--- config.mk ---
export PLATFORM = ihp-sg13g2
export DESIGN_NAME = pcm_channel_sequencer
export DESIGN_NICKNAME = d
export VERILOG_FILES = /design/src/rtl/pcm_seq_pkg.sv /design/src/rtl/bus_write_sync.sv /design/src/rtl/pcm_channel_sequencer.sv
export SDC_FILE = /design/constraint.sdc
export NUM_CORES = 2
export LEC_CHECK = 0
export BUFFER_PORTS_ARGS = -buffer_cell sg13g2_buf_2
export CORE_MARGIN = 20
export CORE_UTILIZATION = 45
export CTS_CLUSTER_DIAMETER = 150
export DETAILED_ROUTE_END_ITERATION = 7
export PLACE_DENSITY_LB_ADDON = 0.08
export SYNTH_ARGS = -nofsm -noshare
export SYNTH_HDL_FRONTEND = slang
export SYNTH_SLANG_ARGS = --single-unit
--- constraint.sdc ---
create_clock -name CLK -period 28.6 [get_ports CLK]
set_clock_uncertainty 0.05 [all_clocks]
set_input_delay 2.86 -clock CLK [delete_from_list [all_inputs] [get_ports CLK]]
set_output_delay 2.86 -clock CLK [all_outputs]
set_load 0.05 [all_outputs]
--- src/rtl/pcm_seq_pkg.sv ---
// Shared definitions for the PCM channel sequencer: FSM states, register map
// constants and byte-lane helpers used by the CPU write path.
package pcm_seq_pkg;

    typedef enum logic [1:0] {
        ST_IDLE  = 2'd0,
        ST_ACCUM = 2'd1,
        ST_FETCH = 2'd2,
        ST_NEXT  = 2'd3
    } seq_state_e;

    // Per-channel register offsets inside a 0x20-byte channel window
    localparam logic [4:0] OFS_PITCH = 5'h00;
    localparam logic [4:0] OFS_START = 5'h04;
    localparam logic [4:0] OFS_LOOP  = 5'h08;
    localparam logic [4:0] OFS_END   = 5'h0C;

    localparam logic [9:0] CTRL_BASE   = 10'h200;
    localparam logic [9:0] KEYON_ADDR  = 10'h214;
    localparam logic [9:0] KEYOFF_ADDR = 10'h215;

    // Mask of the byte lane selected inside a 24-bit little-endian field
    function automatic logic [23:0] lane_mask(input logic [1:0] lane);
        return 24'h0000FF << {lane, 3'b000};
    endfunction

    // Write byte shifted into its lane of a 24-bit little-endian field
    function automatic logic [23:0] lane_data(input logic [1:0] lane, input logic [7:0] data);
        return {16'h0000, data} << {lane, 3'b000};
    endfunction

endpackage

--- src/rtl/bus_write_sync.sv ---
// CPU write-port synchroniser: brings NCS/NWR/address/data into the CLK
// domain through two flops each and emits a single-cycle commit on the
// synchronised rising edge of NWR while NCS is low.
//   clk, rst         : system clock, async active-high reset
//   ncs, nwr         : asynchronous CPU strobes (active low)
//   ab, db_in        : asynchronous CPU address / data
//   wr_en            : one-cycle commit pulse (registered)
//   wr_addr, wr_data : address / data captured on the commit edge
module bus_write_sync (
    input  logic       clk,
    input  logic       rst,
    input  logic       ncs,
    input  logic       nwr,
    input  logic [9:0] ab,
    input  logic [7:0] db_in,
    output logic       wr_en,
    output logic [9:0] wr_addr,
    output logic [7:0] wr_data
);

    logic [1:0] ncs_sync;
    logic [1:0] nwr_sync;
    logic       nwr_prev;
    logic [9:0] ab_s1, ab_s2;
    logic [7:0] db_s1, db_s2;
    logic       commit_c;

    // Strobes idle high out of reset so no phantom edge is seen on release
    assign commit_c = nwr_sync[1] & ~nwr_prev & ~ncs_sync[1];

    always_ff @(posedge clk or posedge rst) begin
        if (rst) begin
            ncs_sync <= 2'b11;
            nwr_sync <= 2'b11;
            nwr_prev <= 1'b1;
            ab_s1    <= '0;
            ab_s2    <= '0;
            db_s1    <= '0;
            db_s2    <= '0;
            wr_en    <= 1'b0;
            wr_addr  <= '0;
            wr_data  <= '0;
        end else begin
            ncs_sync <= {ncs_sync[0], ncs};
            nwr_sync <= {nwr_sync[0], nwr};
            nwr_prev <= nwr_sync[1];
            ab_s1    <= ab;
            ab_s2    <= ab_s1;
            db_s1    <= db_in;
            db_s2    <= db_s1;
            wr_en    <= commit_c;
            if (commit_c) begin
                wr_addr <= ab_s2;
                wr_data <= db_s2;
            end
        end
    end

endmodule

--- src/rtl/pcm_channel_sequencer.sv ---
// Time-multiplexed PCM channel address sequencer. On each TICK every active
// channel is visited in order: its fixed-point position is stepped by pitch,
// loop/stop is applied at the end address and one ROM fetch is handshaked.
//   CLK, RES          : clock, async active-high reset
//   NCS, NWR, AB, DB_IN : asynchronous 8-bit CPU write port
//   TICK              : sample-rate pulse
//   RA, RA_REQ, RA_ACK : sample ROM fetch handshake
//   CH_ID             : channel being fetched
//   CH_ACTIVE         : per-channel playing flags
//   BUSY, OVR         : scan in progress / sticky tick overrun
// Build option: define REVERSE_EN to let control bit1 play channels backwards.
module pcm_channel_sequencer
    import pcm_seq_pkg::*;
#(
    parameter int unsigned CHANNELS = 8,
    parameter int unsigned ADDR_W   = 24,
    parameter int unsigned PITCH_W  = 16,
    parameter int unsigned FRAC_W   = 12
) (
    input  logic                CLK,
    input  logic                RES,
    input  logic                NCS,
    input  logic                NWR,
    input  logic [9:0]          AB,
    input  logic [7:0]          DB_IN,
    input  logic                TICK,
    output logic [ADDR_W-1:0]   RA,
    output logic                RA_REQ,
    input  logic                RA_ACK,
    output logic [3:0]          CH_ID,
    output logic [CHANNELS-1:0] CH_ACTIVE,
    output logic                BUSY,
    output logic                OVR
);

    localparam int unsigned POS_W = ADDR_W + FRAC_W;

    // CPU write path
    logic       wr_en;
    logic [9:0] wr_addr;
    logic [7:0] wr_data;

    bus_write_sync u_bus_write_sync (
        .clk     (CLK),
        .rst     (RES),
        .ncs     (NCS),
        .nwr     (NWR),
        .ab      (AB),
        .db_in   (DB_IN),
        .wr_en   (wr_en),
        .wr_addr (wr_addr),
        .wr_data (wr_data)
    );

    // Channel register file and playback state
    logic [PITCH_W-1:0] pitch_r [CHANNELS];
    logic [ADDR_W-1:0]  start_r [CHANNELS];
    logic [ADDR_W-1:0]  loop_r  [CHANNELS];
    logic [ADDR_W-1:0]  end_r   [CHANNELS];
    logic [POS_W-1:0]   pos_r   [CHANNELS];
    logic [CHANNELS-1:0] loop_en_r, rev_r, active_r, fresh_r;
    logic [CHANNELS-1:0] pend_on, pend_off;

    // Sequencer registers
    seq_state_e        state_q, state_d;
    logic [3:0]        ch_q, ch_d;
    logic              busy_q, busy_d;
    logic              req_q, req_d;
    logic [ADDR_W-1:0] ra_q, ra_d;
    logic [3:0]        chid_q, chid_d;
    logic              ovr_q;

    // Write decode
    logic [3:0] wr_ch;
    logic [4:0] wr_ofs;
    logic [1:0] wr_lane;
    logic       wr_chan_space, wr_pitch, wr_start, wr_loop, wr_end;
    logic       wr_ctrl, wr_keyon, wr_keyoff;
    logic [PITCH_W-1:0] pitch_mask, pitch_data;
    logic [ADDR_W-1:0]  addr_mask, addr_data;

    always_comb begin
        wr_ch         = wr_addr[9] ? wr_addr[3:0] : wr_addr[8:5];
        wr_ofs        = wr_addr[4:0];
        wr_lane       = wr_ofs[1:0];
        wr_chan_space = wr_en & ~wr_addr[9] & ~wr_ofs[4];
        wr_pitch      = wr_chan_space & (wr_ofs[3:2] == OFS_PITCH[3:2]) & ~wr_lane[1];
        wr_start      = wr_chan_space & (wr_ofs[3:2] == OFS_START[3:2]) & (wr_lane != 2'd3);
        wr_loop       = wr_chan_space & (wr_ofs[3:2] == OFS_LOOP[3:2])  & (wr_lane != 2'd3);
        wr_end        = wr_chan_space & (wr_ofs[3:2] == OFS_END[3:2])   & (wr_lane != 2'd3);
        wr_ctrl       = wr_en & (wr_addr[9:4] == CTRL_BASE[9:4]);
        wr_keyon      = wr_en & (wr_addr == KEYON_ADDR);
        wr_keyoff     = wr_en & (wr_addr == KEYOFF_ADDR);
        pitch_mask    = PITCH_W'(lane_mask(wr_lane));
        pitch_data    = PITCH_W'(lane_data(wr_lane, wr_data));
        addr_mask     = ADDR_W'(lane_mask(wr_lane));
        addr_data     = ADDR_W'(lane_data(wr_lane, wr_data));
    end

    // Select the channel currently being serviced
    logic [POS_W-1:0]   cur_pos;
    logic [PITCH_W-1:0] cur_pitch;
    logic [ADDR_W-1:0]  cur_end, cur_loop;
    logic               cur_loop_en, cur_active, cur_fresh, cur_rev;

    always_comb begin
        cur_pos     = '0;
        cur_pitch   = '0;
        cur_end     = '0;
        cur_loop    = '0;
        cur_loop_en = 1'b0;
        cur_active  = 1'b0;
        cur_fresh   = 1'b0;
        cur_rev     = 1'b0;
        for (int c = 0; c < CHANNELS; c++) begin
            if (ch_q == 4'(c)) begin
                cur_pos     = pos_r[c];
                cur_pitch   = pitch_r[c];
                cur_end     = end_r[c];
                cur_loop    = loop_r[c];
                cur_loop_en = loop_en_r[c];
                cur_active  = active_r[c];
                cur_fresh   = fresh_r[c];
                cur_rev     = rev_r[c];
            end
        end
    end

    // Position step and end-of-sample test
    logic [POS_W-1:0]  step_pos;
    logic [ADDR_W-1:0] step_int;
    logic              past_end;

`ifdef REVERSE_EN
    always_comb begin
        step_pos = cur_rev ? (cur_pos - POS_W'(cur_pitch)) : (cur_pos + POS_W'(cur_pitch));
        step_int = step_pos[POS_W-1:FRAC_W];
        past_end = cur_rev ? (step_int < cur_end) : (step_int > cur_end);
    end
`else
    logic unused_rev_c;
    assign unused_rev_c = cur_rev;

    always_comb begin
        step_pos = cur_pos + POS_W'(cur_pitch);
        step_int = step_pos[POS_W-1:FRAC_W];
        past_end = step_int > cur_end;
    end
`endif

    // Next-state and output logic
    logic             apply_keys, pos_we, stop_ch, clr_fresh;
    logic [POS_W-1:0] pos_wdata;

    always_comb begin
        state_d    = state_q;
        ch_d       = ch_q;
        busy_d     = busy_q;
        req_d      = req_q;
        ra_d       = ra_q;
        chid_d     = chid_q;
        apply_keys = 1'b0;
        pos_we     = 1'b0;
        pos_wdata  = '0;
        stop_ch    = 1'b0;
        clr_fresh  = 1'b0;
        case (state_q)
            ST_IDLE: begin
                if (TICK) begin
                    apply_keys = 1'b1;
                    busy_d     = 1'b1;
                    ch_d       = 4'd0;
                    state_d    = ST_ACCUM;
                end
            end
            ST_ACCUM: begin
                if (!cur_active) begin
                    state_d = ST_NEXT;
                end else if (cur_fresh) begin
                    // First visit after key-on fetches the start address as-is
                    clr_fresh = 1'b1;
                    ra_d      = cur_pos[POS_W-1:FRAC_W];
                    req_d     = 1'b1;
                    chid_d    = ch_q;
                    state_d   = ST_FETCH;
                end else if (past_end && !cur_loop_en) begin
                    stop_ch = 1'b1;
                    state_d = ST_NEXT;
                end else begin
                    pos_we    = 1'b1;
                    pos_wdata = past_end ? {cur_loop, step_pos[FRAC_W-1:0]} : step_pos;
                    ra_d      = pos_wdata[POS_W-1:FRAC_W];
                    req_d     = 1'b1;
                    chid_d    = ch_q;
                    state_d   = ST_FETCH;
                end
            end
            ST_FETCH: begin
                if (RA_ACK) begin
                    req_d   = 1'b0;
                    state_d = ST_NEXT;
                end
            end
            ST_NEXT: begin
                if (ch_q == 4'(CHANNELS - 1)) begin
                    busy_d  = 1'b0;
                    state_d = ST_IDLE;
                end else begin
                    ch_d    = ch_q + 4'd1;
                    state_d = ST_ACCUM;
                end
            end
            default: state_d = ST_IDLE;
        endcase
    end

    // State register and registered outputs
    always_ff @(posedge CLK or posedge RES) begin
        if (RES) begin
            state_q <= ST_IDLE;
            ch_q    <= '0;
            busy_q  <= 1'b0;
            req_q   <= 1'b0;
            ra_q    <= '0;
            chid_q  <= '0;
            ovr_q   <= 1'b0;
        end else begin
            state_q <= state_d;
            ch_q    <= ch_d;
            busy_q  <= busy_d;
            req_q   <= req_d;
            ra_q    <= ra_d;
            chid_q  <= chid_d;
            if (TICK && busy_q) ovr_q <= 1'b1;
        end
    end

    // Pending key masks accumulate until the next scan starts
    always_ff @(posedge CLK or posedge RES) begin
        if (RES) begin
            pend_on  <= '0;
            pend_off <= '0;
        end else begin
            if (apply_keys) pend_on <= wr_keyon ? CHANNELS'(wr_data) : '0;
            else if (wr_keyon) pend_on <= pend_on | CHANNELS'(wr_data);
            if (apply_keys) pend_off <= wr_keyoff ? CHANNELS'(wr_data) : '0;
            else if (wr_keyoff) pend_off <= pend_off | CHANNELS'(wr_data);
        end
    end

    // Channel registers, key application and per-channel playback state
    always_ff @(posedge CLK or posedge RES) begin
        if (RES) begin
            for (int c = 0; c < CHANNELS; c++) begin
                pitch_r[c] <= '0;
                start_r[c] <= '0;
                loop_r[c]  <= '0;
                end_r[c]   <= '0;
                pos_r[c]   <= '0;
            end
            loop_en_r <= '0;
            rev_r     <= '0;
            active_r  <= '0;
            fresh_r   <= '0;
        end else begin
            for (int c = 0; c < CHANNELS; c++) begin
                if (wr_pitch && wr_ch == 4'(c))
                    pitch_r[c] <= (pitch_r[c] & ~pitch_mask) | (pitch_data & pitch_mask);
                if (wr_start && wr_ch == 4'(c))
                    start_r[c] <= (start_r[c] & ~addr_mask) | (addr_data & addr_mask);
                if (wr_loop && wr_ch == 4'(c))
                    loop_r[c] <= (loop_r[c] & ~addr_mask) | (addr_data & addr_mask);
                if (wr_end && wr_ch == 4'(c))
                    end_r[c] <= (end_r[c] & ~addr_mask) | (addr_data & addr_mask);
                if (wr_ctrl && wr_ch == 4'(c)) begin
                    loop_en_r[c] <= wr_data[0];
                    rev_r[c]     <= wr_data[1];
                end

                // Key-off takes priority over a simultaneous key-on
                if (apply_keys && pend_off[c]) begin
                    active_r[c] <= 1'b0;
                end else if (apply_keys && pend_on[c]) begin
                    active_r[c] <= 1'b1;
                    fresh_r[c]  <= 1'b1;
                    pos_r[c]    <= {start_r[c], {FRAC_W{1'b0}}};
                end else if (ch_q == 4'(c)) begin
                    if (stop_ch)   active_r[c] <= 1'b0;
                    if (clr_fresh) fresh_r[c]  <= 1'b0;
                    if (pos_we)    pos_r[c]    <= pos_wdata;
                end
            end
        end
    end

    assign RA        = ra_q;
    assign RA_REQ    = req_q;
    assign CH_ID     = chid_q;
    assign CH_ACTIVE = active_r;
    assign BUSY      = busy_q;
    assign OVR       = ovr_q;

endmodule

--- ihp-sg13g2_excerpts/config.mk ---
# Some lines of ihp-sg13g2/config.mk
# The design's config.mk overrides what is set with ?=.
export DONT_USE_CELLS += \
sg13g2_lgcp_1 \
sg13g2_sighold \
sg13g2_slgcp_1 \
sg13g2_dfrbp_2
export IO_PLACER_V ?= Metal2
export IO_PLACER_H ?= Metal3
export MIN_ROUTING_LAYER    ?= Metal2
export MAX_ROUTING_LAYER    ?= Metal5
--- ihp-sg13g2_excerpts/tech.lef ---
# Some lines of ihp-sg13g2/lef/sg13g2_tech.lef
LAYER Metal2
  TYPE ROUTING ;
  DIRECTION VERTICAL ;
  PITCH 0.48 ;
  WIDTH 0.20 ;
END Metal2
LAYER Metal3
  TYPE ROUTING ;
  DIRECTION HORIZONTAL ;
  PITCH 0.42 ;
  WIDTH 0.20 ;
END Metal3
LAYER Metal4
  TYPE ROUTING ;
  DIRECTION VERTICAL ;
  PITCH 0.48 ;
  WIDTH 0.20 ;
END Metal4
LAYER Metal5
  TYPE ROUTING ;
  DIRECTION HORIZONTAL ;
  PITCH 0.42 ;
  WIDTH 0.20 ;
END Metal5
# Some lines of ihp-sg13g2/lef/sg13g2_stdcell.lef
SITE CoreSite
  CLASS CORE ;
  SIZE 0.48 BY 3.78 ;
END CoreSite
--- ihp-sg13g2_excerpts/setRC.tcl ---
# Some lines of ihp-sg13g2/setRC.tcl
# Resistance in kohm and capacitance in pF, per um of wire. Final timing uses extracted values instead.
set_layer_rc -layer Metal2 -resistance 2.53519E-03 -capacitance 1.69121E-04
set_layer_rc -layer Metal3 -resistance 1.54329E-03 -capacitance 1.82832E-04
set_layer_rc -layer Metal4 -resistance 6.31424E-04 -capacitance 1.66454E-04
set_layer_rc -layer Metal5 -resistance 6.84051E-04 -capacitance 8.57431E-05
set_wire_rc -signal -resistance 2.07259E-03 -capacitance 1.73072E-04
set_wire_rc -clock -resistance 2.48603E-03 -capacitance 1.44812E-04
--- ihp-sg13g2_excerpts/cells.lib ---
/* Parts of the Liberty data used for synthesis and timing (excerpt, values as in the source).
   Cells: for some kinds of gate, the type with the most total area after synthesis. Some cells of
   the worst setup path after layout are included. Some of that path's arcs have their delay table,
   in full. Further tables are examples, with their first few index points only. Other cells,
   attributes and tables are omitted. */
/* ihp-sg13g2/lib/sg13g2_stdcell_typ_1p20V_25C.lib */
library (sg13g2_stdcell_typ_1p20V_25C) {
  delay_model : table_lookup;
  capacitive_load_unit (1,pf);
  leakage_power_unit : "1pW";
  time_unit : "1ns";
  voltage_unit : "1V";
  nom_temperature : 25;
  nom_voltage : 1.2;
  operating_conditions (sg13g2_stdcell_typ_1p20V_25C) {
    process : 1;
    temperature : 25;
    voltage : 1.2;
  }
  power_lut_template (POWER_7x7ds1) {
    variable_1 : input_transition_time;
    variable_2 : total_output_net_capacitance;
  }
  lu_table_template (TIMING_DELAY_7x7ds1) {
    variable_1 : input_net_transition;
    variable_2 : total_output_net_capacitance;
  }
  power_lut_template (passive_POWER_7x1ds1) {
    variable_1 : input_transition_time;
  }
  cell (sg13g2_a22oi_1) {
    area : 10.8486;
    cell_leakage_power : 138.865;
    pin (Y) {
      direction : "output";
      function : "!((A1*A2)+(B1*B2))";
    }
    pin (A1) {
      direction : "input";
      capacitance : 0.00310361;
      rise_capacitance : 0.00308057;
      fall_capacitance : 0.00312665;
    }
    pin (A2) {
      direction : "input";
      capacitance : 0.00309569;
      rise_capacitance : 0.00314706;
      fall_capacitance : 0.00304433;
    }
    pin (B1) {
      direction : "input";
      capacitance : 0.00303787;
      rise_capacitance : 0.00317505;
      fall_capacitance : 0.0029007;
    }
    pin (B2) {
      direction : "input";
      capacitance : 0.00301539;
      rise_capacitance : 0.00307879;
      fall_capacitance : 0.002952;
    }
  }
  cell (sg13g2_buf_1) {
    area : 7.2576;
    cell_leakage_power : 110.317;
    pin (X) {
      direction : "output";
      function : "A";
      timing () {
        related_pin : "A";
        timing_sense : positive_unate;
        timing_type : combinational;
        cell_fall (TIMING_DELAY_7x7ds1) {
          index_1 ("0.0186, 0.0966, 0.174, 0.3294, 0.6408, 1.263, 2.5074");
          index_2 ("0.001, 0.0234, 0.039, 0.0648, 0.108, 0.18, 0.3");
          values ( \
            "0.0526983, 0.107891, 0.142774, 0.200168, 0.296146, 0.455843, 0.722237", \
            "0.0854813, 0.142136, 0.177085, 0.234525, 0.330515, 0.491617, 0.756459", \
            "0.105421, 0.163464, 0.198522, 0.256115, 0.352066, 0.511884, 0.778005", \
            "0.132725, 0.194589, 0.229552, 0.287209, 0.383192, 0.54323, 0.809102", \
            "0.16867, 0.237272, 0.27227, 0.32979, 0.425438, 0.585066, 0.851331", \
            "0.212305, 0.292907, 0.329177, 0.387075, 0.482603, 0.641712, 0.908017", \
            "0.262584, 0.362418, 0.402889, 0.463657, 0.559591, 0.719389, 0.985341" \
          );
        }
      }
    }
    pin (A) {
      direction : "input";
      capacitance : 0.00226339;
      rise_capacitance : 0.00229273;
      fall_capacitance : 0.00223405;
    }
  }
  cell (sg13g2_dfrbpq_1) {
    area : 48.9888;
    cell_leakage_power : 510.516;
    pin (Q) {
      direction : "output";
      function : "IQ";
    }
    pin (CLK) {
      direction : "input";
      capacitance : 0.00276968;
      rise_capacitance : 0.00296935;
      fall_capacitance : 0.00253673;
      internal_power () {
        rise_power (passive_POWER_7x1ds1) {
          index_1 ("0.0186, 0.0966, 0.174");
          values ( \
            "0.0110468, 0.0106605, 0.0106869" \
          );
        }
      }
    }
    pin (D) {
      direction : "input";
      capacitance : 0.00141962;
      rise_capacitance : 0.00140953;
      fall_capacitance : 0.00142972;
    }
    pin (RESET_B) {
      direction : "input";
      capacitance : 0.00508666;
      rise_capacitance : 0.00509659;
      fall_capacitance : 0.00507838;
    }
    ff (IQ,IQN) {
      clear : "RESET_B'";
      clocked_on : "CLK";
      next_state : "D";
    }
  }
  cell (sg13g2_mux2_1) {
    area : 18.144;
    cell_leakage_power : 246.339;
    pin (X) {
      direction : "output";
      function : "(!S*A0)+(S*A1)";
      internal_power () {
        related_pin : "S";
        rise_power (POWER_7x7ds1) {
          index_1 ("0.0186, 0.0966, 0.174");
          index_2 ("0.001, 0.0234");
          values ( \
            "0.00907677, 0.00945737", \
            "0.00898543, 0.00934673", \
            "0.00895423, 0.00924473" \
          );
        }
      }
    }
    pin (A0) {
      direction : "input";
      capacitance : 0.00278055;
      rise_capacitance : 0.00282301;
      fall_capacitance : 0.00273808;
    }
    pin (A1) {
      direction : "input";
      capacitance : 0.00288461;
      rise_capacitance : 0.0029269;
      fall_capacitance : 0.00284232;
    }
    pin (S) {
      direction : "input";
      capacitance : 0.00505031;
      rise_capacitance : 0.00509659;
      fall_capacitance : 0.00500403;
    }
  }
  cell (sg13g2_nand3_1) {
    area : 9.072;
    cell_leakage_power : 87.1848;
    pin (Y) {
      direction : "output";
      function : "!(A*B*C)";
    }
    pin (A) {
      direction : "input";
      capacitance : 0.00287977;
      rise_capacitance : 0.00291574;
      fall_capacitance : 0.0028438;
    }
    pin (B) {
      direction : "input";
      capacitance : 0.00300949;
      rise_capacitance : 0.00311491;
      fall_capacitance : 0.00290407;
    }
    pin (C) {
      direction : "input";
      capacitance : 0.00297917;
      rise_capacitance : 0.00310025;
      fall_capacitance : 0.00285809;
    }
  }
  cell (sg13g2_nor4_2) {
    area : 21.7728;
    pin (Y) {
      direction : "output";
      function : "!(A+B+C+D)";
      timing () {
        related_pin : "C";
        timing_sense : negative_unate;
        timing_type : combinational;
        cell_rise (TIMING_DELAY_7x7ds1) {
          index_1 ("0.0186, 0.0966, 0.174, 0.3294, 0.6408, 1.263, 2.5074");
          index_2 ("0.001, 0.0468, 0.078, 0.1296, 0.216, 0.36, 0.6");
          values ( \
            "0.0914896, 0.366506, 0.550948, 0.855455, 1.36546, 2.2153, 3.6316", \
            "0.115165, 0.392629, 0.577629, 0.883228, 1.39341, 2.24354, 3.6603", \
            "0.13108, 0.416917, 0.602156, 0.908036, 1.41844, 2.26848, 3.6865", \
            "0.153907, 0.466131, 0.653109, 0.959166, 1.47017, 2.32141, 3.73868", \
            "0.184139, 0.555214, 0.753106, 1.06475, 1.57717, 2.42881, 3.84633", \
            "0.230443, 0.693614, 0.92144, 1.25852, 1.78741, 2.64101, 4.05772", \
            "0.308915, 0.898428, 1.17894, 1.57503, 2.16212, 3.05847, 4.48963" \
          );
        }
      }
    }
    pin (A) {
      direction : "input";
      capacitance : 0.00575888;
      rise_capacitance : 0.00569235;
      fall_capacitance : 0.0058254;
    }
    pin (B) {
      direction : "input";
      capacitance : 0.00571716;
      rise_capacitance : 0.00569981;
      fall_capacitance : 0.0057345;
    }
    pin (C) {
      direction : "input";
      capacitance : 0.00567206;
      rise_capacitance : 0.00570015;
      fall_capacitance : 0.00564397;
    }
    pin (D) {
      direction : "input";
      capacitance : 0.00553397;
      rise_capacitance : 0.00571868;
      fall_capacitance : 0.00534926;
    }
  }
}
# After elaboration in Yosys (flattened, before gate mapping)
# Cells that the tools add are included.
# word_totals
output_inout_bits,39
wordCells,515
register_bits,1129
inputBits,24
# classes
n_lt_le_gt_ge,1
addsub,2
reduce_logical,136
mux,162
n_eq_ne,31
n_shift,2
n_bitwise,98
# ops
cell,count
36-bit two-way mux,30
24-bit AND,25
24-bit OR,24
24-bit two-way mux,18
16-bit AND,9
16-bit two-way mux,8
16-bit OR,8
1-bit two-way mux,89
1-bit logical AND,58
3-bit AND reduction,19
2-bit nonzero test,28
8-bit two-way mux,6
3-bit nonzero test,16
36-bit by 16-bit adder with 36-bit output,1
4-bit by 3-bit == test with 1-bit output (second input constant),8
24-bit greater-than comparator,1
24-bit NOT,1
8-bit by 5-bit left shift with 24-bit output,1
8-bit by 5-bit left shift with 24-bit output (first input constant),1
10-bit == test (second input constant),2
4-bit two-way mux,5
2-bit AND reduction,9
4-bit by 2-bit == test with 1-bit output (second input constant),4
16-bit NOT,1
18 further kinds,60

# Longest topological paths before layout
# depth
depth_word,20
ltp_mapped,34
ltp_nobuf,18

# Modules after synthesis
# A second synthesis with hierarchy kept.
# unflattened
hier_cells,4623
area_unflattened_um2,100622.4
# modules_own_cells
module,instances,area_per_inst_um2,seq_area_each_um2,cells_each
pcm_channel_sequencer,1,97283.9,52369.0,4538
bus_write_sync,1,3338.5,2939.3,85

# Least setup slack after synthesis
# OpenSTA, ideal clock, no wires.
# synth_timing
path_kind,input to register
start,in TICK
end,reg pos_r[126] in the netlist's numbering
required_ns,28.432
path_stages,10
path_slack_ns,24.501
arrival_ns,3.931
setup_ns,0.118
n_path_buf,4
path_cell_list,nand2b_1 > nor2_1 > buf_1 > buf_1 > and2_1 > buf_1 > buf_1 > nand2_1 > nand3_1 > mux2_1
# synth_via
elab_chain_cells,5
elab_cells_between_ends,9
cone_classes,3 x mux; 1 x bitwise; 5 x reduce/logical
# synth_lines
item,line_no,text
"start, declared",pcm_channel_sequencer.sv:26,"input logic TICK,"
1-bit two-way mux (*),pcm_channel_sequencer.sv:169,if (TICK) begin
1-bit two-way mux (*),pcm_channel_sequencer.sv:167,case (state_q)
"1-bit logical AND, on equally long branches","pcm_channel_sequencer.sv:283, pcm_channel_sequencer.sv:281",
2-bit nonzero test (no source line) or 1-bit NOT (tied branches),n/a,
3-bit AND reduction (no source line),n/a,
"end signal, assigned by index",pcm_channel_sequencer.sv:286,"pos_r[c] <= {start_r[c], {FRAC_W{1'b0}}};"
"end signal, assigned by index",pcm_channel_sequencer.sv:290,if (pos_we) pos_r[c] <= pos_wdata;
"end, declared",pcm_channel_sequencer.sv:60,logic [POS_W-1:0] pos_r [CHANNELS];
# Mark *: on every way between the ends. The rest lies on a longest branch, timed or not.
# A chain may end at the register's enable or synchronous reset.

# Worst setup path in the final report
# layout_timing
start,reg ch_q[2]
end,reg pos_r[48] in the netlist's numbering
# layout_via
elab_chain_cells,19
elab_cells_between_ends,83
cone_classes,1 x add/sub; 1 x order compare; 7 x eq/ne; 68 x mux; 6 x reduce/logical
# layout_lines
item,line_no,text
"start, declared",pcm_channel_sequencer.sv:66,"logic [3:0] ch_q, ch_d;"
"start signal, assigned",pcm_channel_sequencer.sv:229,ch_q <= ch_d;
4-bit logical NOT,pcm_channel_sequencer.sv:116,if (ch_q == 4'(c)) begin
36-bit two-way mux or 16-bit two-way mux (tied branches) (8 in series),pcm_channel_sequencer.sv:116,
36-bit by 16-bit adder with 36-bit output,pcm_channel_sequencer.sv:145,step_pos = cur_pos + POS_W'(cur_pitch);
24-bit greater-than comparator,pcm_channel_sequencer.sv:147,past_end = step_int > cur_end;
36-bit two-way mux or 1-bit logical AND (tied branches),"pcm_channel_sequencer.sv:191, pcm_channel_sequencer.sv:186",
36-bit two-way mux,pcm_channel_sequencer.sv:186,end else if (past_end && !cur_loop_en) begin
36-bit two-way mux,pcm_channel_sequencer.sv:179,end else if (cur_fresh) begin
36-bit two-way mux,pcm_channel_sequencer.sv:177,if (!cur_active) begin
36-bit two-way mux,pcm_channel_sequencer.sv:167,
36-bit two-way mux,pcm_channel_sequencer.sv:290,
36-bit two-way mux,pcm_channel_sequencer.sv:287,end else if (ch_q == 4'(c)) begin
36-bit two-way mux,pcm_channel_sequencer.sv:283,end else if (apply_keys && pend_on[c]) begin
# Several ways; a longest one is shown, not always the timed one. The select of a mux whose other input is x is not followed.

# Cells and area after synthesis, for the excerpt's cell types
# synth_cells_by_type
lib_cell,count,area_um2
dfrbpq_1,1129,55308.4
mux2_1,1124,20393.9
a22oi_1,330,3580.0
buf_1,395,2866.8
nand3_1,304,2757.9
nor4_2,10,217.7
types not in the excerpt (35),1687,18229.3
all cells,4979,103353.9

# Cell delays on the worst setup path of the routed design
# Loads are pin plus wire capacitance. Wire resistance can move a delay away from a plain table lookup.
# layout_launch
path_kind,register to register
launch_clk_at_ns,0.4155
# layout_arcs
lib_cell,pins,edge_in_out,input_wire_delay_ns,in_slew_ns,fanout,load_cap_pF,cell_delay_ns,out_arrival_ns
dfrbpq_1,CLK to Q,rise to rise,0.0000,0.0245,8,0.0499,0.2975,0.7130
buf_1,A to X,rise to rise,0.0003,0.2066,8,0.0353,0.2105,0.9238
buf_1,A to X,rise to rise,0.0005,0.1500,7,0.0322,0.1883,1.1125
buf_1,A to X,rise to rise,0.0007,0.1376,7,0.0303,0.1796,1.2928
buf_1,A to X,rise to rise,0.0006,0.1296,7,0.0329,0.1845,1.4779
buf_1,A to X,rise to rise,0.0008,0.1401,7,0.0267,0.1703,1.6490
buf_1,A to X,rise to rise,0.0003,0.1153,7,0.0368,0.1918,1.8411
nand3b_1,A_N to Y,rise to rise,0.0003,0.1556,1,0.0044,0.1145,1.9559
a21oi_1,A1 to Y,rise to fall,0.0000,0.0516,1,0.0075,0.0810,2.0369
nor4_2,C to Y,fall to rise,0.0001,0.1054,4,0.0270,0.2744,2.3113
nor2_1,A to Y,rise to fall,0.0008,0.2776,1,0.0069,0.1099,2.4220
a21oi_2,A2 to Y,fall to rise,0.0000,0.0745,4,0.0169,0.1189,2.5409
[... 7 more ...],n/a,n/a,n/a,n/a,n/a,n/a,n/a,n/a
nand4_1,A to Y,rise to fall,0.0001,0.1062,1,0.0042,0.1123,4.6786
or4_1,B to X,fall to fall,0.0000,0.0937,2,0.0162,0.2658,4.9445
nand3b_1,A_N to Y,fall to fall,0.0001,0.0855,3,0.0175,0.2045,5.1490
nand3_1,B to Y,fall to rise,0.0004,0.1724,8,0.0348,0.2065,5.3559
nand3_1,B to Y,rise to fall,0.0004,0.2062,2,0.0322,0.3194,5.6757
buf_1,A to X,fall to fall,0.0012,0.3063,8,0.0479,0.2439,5.9208
a22oi_1,B2 to Y,fall to rise,0.0015,0.1546,6,0.0631,0.4706,6.3930
buf_1,A to X,rise to rise,0.0022,0.5442,6,0.0540,0.3187,6.7139
buf_1,A to X,rise to rise,0.0019,0.2260,7,0.0541,0.2662,6.9820
buf_1,A to X,rise to rise,0.0018,0.2253,8,0.0730,0.3176,7.3015
buf_1,A to X,rise to rise,0.0019,0.3007,7,0.0465,0.2606,7.5640
mux2_1,S to X,rise to fall,0.0006,0.1949,1,0.0052,0.2096,7.7743
# layout_capture
arrival_ns,7.7743
required_ns,28.8509
path_slack_ns,21.0766

==> out/qor.txt <==
I/O pin count - 63
Congestion Overflow GR - 0
First-pass GRT wire length - 373 mm
Simple-gate share of the synthesized area - 11.6%
Worst Max-Slew Pin Slew - 1600 ps
Final Util - 48.5%
Commonest non-fill, non-tap cells in the layout - dfrbpq_1 (1129), mux2_1 (1124), buf_1 (607), nand2_1 (376), a22oi_1 (330)
Max_slew headroom - 36.4%
Routability cong. - 0.489
H-tree Lvls - 5
Via-to-Cell Ratio - 7.64
Main combinational cell family by area after synthesis - multiplexers
Compound-Gate Fraction of Synth Area - 6.66%
Initial antenna violation count - 7
Final worst slack - 21080 ps
Most common cell after layout, fill and taps aside - dfrbpq_1
Post-route insts no fill - 5218
Post-CTS Hold Buffers - 0
DP HPWL - 200 mm
Synth area leader - dfrbpq_1
Worst setup EP type - flip-flop
Fin. max-slew vios - 0
Nets - 5228
CTS tree - built
Max-fanout violation count - 1
CTS Root Cell - buf_16
DRC viols - 0
Worst min-delay path category - reg2reg
Pre-CTS setup slack - 21300 ps
Failing checks - max-fanout violations
Antenna Cells - 0
Overall via count from detail_route - 39900
#FFs+latches synth - 1129
Sink Count - 1129
DP Cell Count - 5011
Pre-antenna DRT Iters - 5
Fin Setup TNS - 0 ps
Clk slew on worst S/H paths - 20 ps
Peak supply drop - 1.43 mV
Mapped Cells - 4979
Die width - 519 um
Critical Path RT - 28850 ps
Period utilisation layout - 26.3%
P_leak - 8110 nW
# Post-CTS Setup Buffers - 0
Synthesized net count - 5003
Final ANT Viol Nets - 0
Status - finished with violations
Die area - 270000 um^2
Mapped Avg Cell Area - 20.8 um^2
N_taps - 0
Seq/Total Area, Yosys - 53.5%
Number of port buffers - 62
RSZ-0062 raised after global routing - false
Fin. Hold Viols - 0
Worst-skew pair later-pin latency - 430 ps
Synth top area cells - dfrbpq_1 (54%), mux2_1 (20%), a22oi_1 (3.5%), buf_1 (2.8%), nand3_1 (2.7%)
WP data arrival - 7770 ps
CTS max path bufs - 4
Synth cell types - 41
Tot GR Track Use - 12.4%
CP bufs+invs - 12
Top delay family on crit path - buffers and inverters
Final min period - 7520 ps
Multiplexer share of the synthesized area - 20.4%
Starting utilization of the core area - 45.3%
Synthesized area - 103000 um^2
Worst Setup Start Kind - flip-flop
Crit path top cell by count - buf_1
Max Fclk - 133 MHz
Post-synthesis xor/xnor area fraction - 0.744%
Vias in the first global route - 42200
FP Rows - 126
Final setup viols - 0
CP max stage delay - 740 ps
Warnings from Yosys - 1
Num CTS Buffers - 191
Post-synth top flop - dfrbpq_1
Share of cells above drive strength 1 - 6.09%
Maximum fanout along the worst path - 8
Cell Pwr Density - 42.2 nW/um^2
# Max-Cap Violations - 0
P&R area growth vs syn - 7.13%
Cts repair resizes - 0
Worst Path Class, Setup - reg2reg
Yosys top cell area share - 53.5%
Largest net degree at the start of global routing - 17
Routed wire length - 266 mm
Crit-path slowest cell - a221oi_1
DRT iter0 DRCs - 2557
Die Y - 519 um
Routed wire per std cell - 51.0 um
Core Footprint - 228000 um^2
report_power, final:
| group | switching [mW] | internal (mW) | total, mW |
|---|---|---|---|
| Sequential | 0.0325 | 2.22 | 2.25 |
| Clock | 0.517 | 1.05 | 1.57 |
| Combinational | 0.599 | 0.252 | 0.851 |
cell usage after synthesis (all sizes together) (30+ instances only):
| cell type | count |
|---|---|
| dfrbpq | 1129 |
| mux2 | 1124 |
| buf | 637 |
| nand2 | 378 |
| a22oi | 330 |
| nand3 | 304 |
| nor2 | 134 |
| o21ai | 128 |
| a21oi | 99 |
| inv | 74 |
| and2 | 70 |
| nor3 | 68 |
| and4 | 67 |
| nand2b | 57 |
| a221oi | 54 |
| nand3b | 47 |
| xnor2 | 37 |
| nor2b | 36 |
| or2 | 35 |
| a21o | 31 |
| and3 | 30 |
state kept, by name, summed over array words and instances, names as in the netlist, 10 cells and up:
register and count:
RA 24, u_bus_write_sync.ab_s1 10, start_r 192, end_r 192
u_bus_write_sync.ab_s2 10, pos_r 288, pitch_r 128, u_bus_write_sync.wr_addr 10
loop_r 192
stage by stage:
stage | instance area, um^2 | power (mW) | hold WS [ps]
final | 111000 | 4.68 | 137
after global routing | 111000 | 4.80 | 138
after CTS | 111000 | 4.67 | 139
after detailed placement | 101000 | 3.12 | 134
after global placement | 101000 | 3.11 | 134
after floorplan | 103000 | 3.02 | 134
worst register-to-register path: cells and delay by family, from the launching register on:
kind	cells	stage delay (ps)
multiplexers	1	210
AO/OA/AOI/OAI	6	1680
buffers and inverters	12	2870
AND/OR/NAND/NOR	10	2160
XOR/XNOR	1	130
flip-flops	1	300
path summary, 6_finish.rpt:
check | from | endpoint | slack, ps | depth (start not counted)
setup / recovery | ch_q[2]$_DFFE_PP0P_ | pos_r[48]$_DFFE_PP0P_ | 21080 | 30
hold / removal | u_bus_write_sync.ab_s1[8]$_DFF_PP0_ | u_bus_write_sync.ab_s2[8]$_DFF_PP0_ | 140 | 0
setup reg to reg | ch_q[2]$_DFFE_PP0P_ | pos_r[48]$_DFFE_PP0P_ | 21080 | 30
hold reg to reg | u_bus_write_sync.ab_s1[8]$_DFF_PP0_ | u_bus_write_sync.ab_s2[8]$_DFF_PP0_ | 140 | 0
min in group asynchronous | RES | u_bus_write_sync.db_s1[1]$_DFF_PP0_ | 2940 | 3
max in group asynchronous | RES | end_r[73]$_DFFE_PP0P_ | 23650 | 10
metal layers:
layer   vias to the layer above  part of all wire [%]  track usage (%)  wire, um
Metal4                       19                   3.3            0.372      8860
Metal1                    19000                     -                -         -
Metal2                    19900                    48             27.6    127000
Metal5                        -                 0.064                0       170
Metal3                      962                    49             22.0    130000
kinds of logic (layout without fill, tap and decap cells):
group | count (synthesis) | in the layout
buffers and inverters | 711 | 950
multiplexers | 1141 | 1141
XOR/XNOR | 53 | 53
AO/OA/AOI/OAI | 642 | 642
AND/OR/NAND/NOR | 1303 | 1303
flip-flops | 1129 | 1129
area by class of cell:
type                       instances  area [um^2]
clock inverter                     1         5.44
clock buffer                     206         9340
sequential                      1129        55300
multi-input combinational       3139        40700
fill                           12400       117000
timing repair buffer             669         4970
inverter                          74          412
No activity file was read; power rests on OpenSTA's default activity.
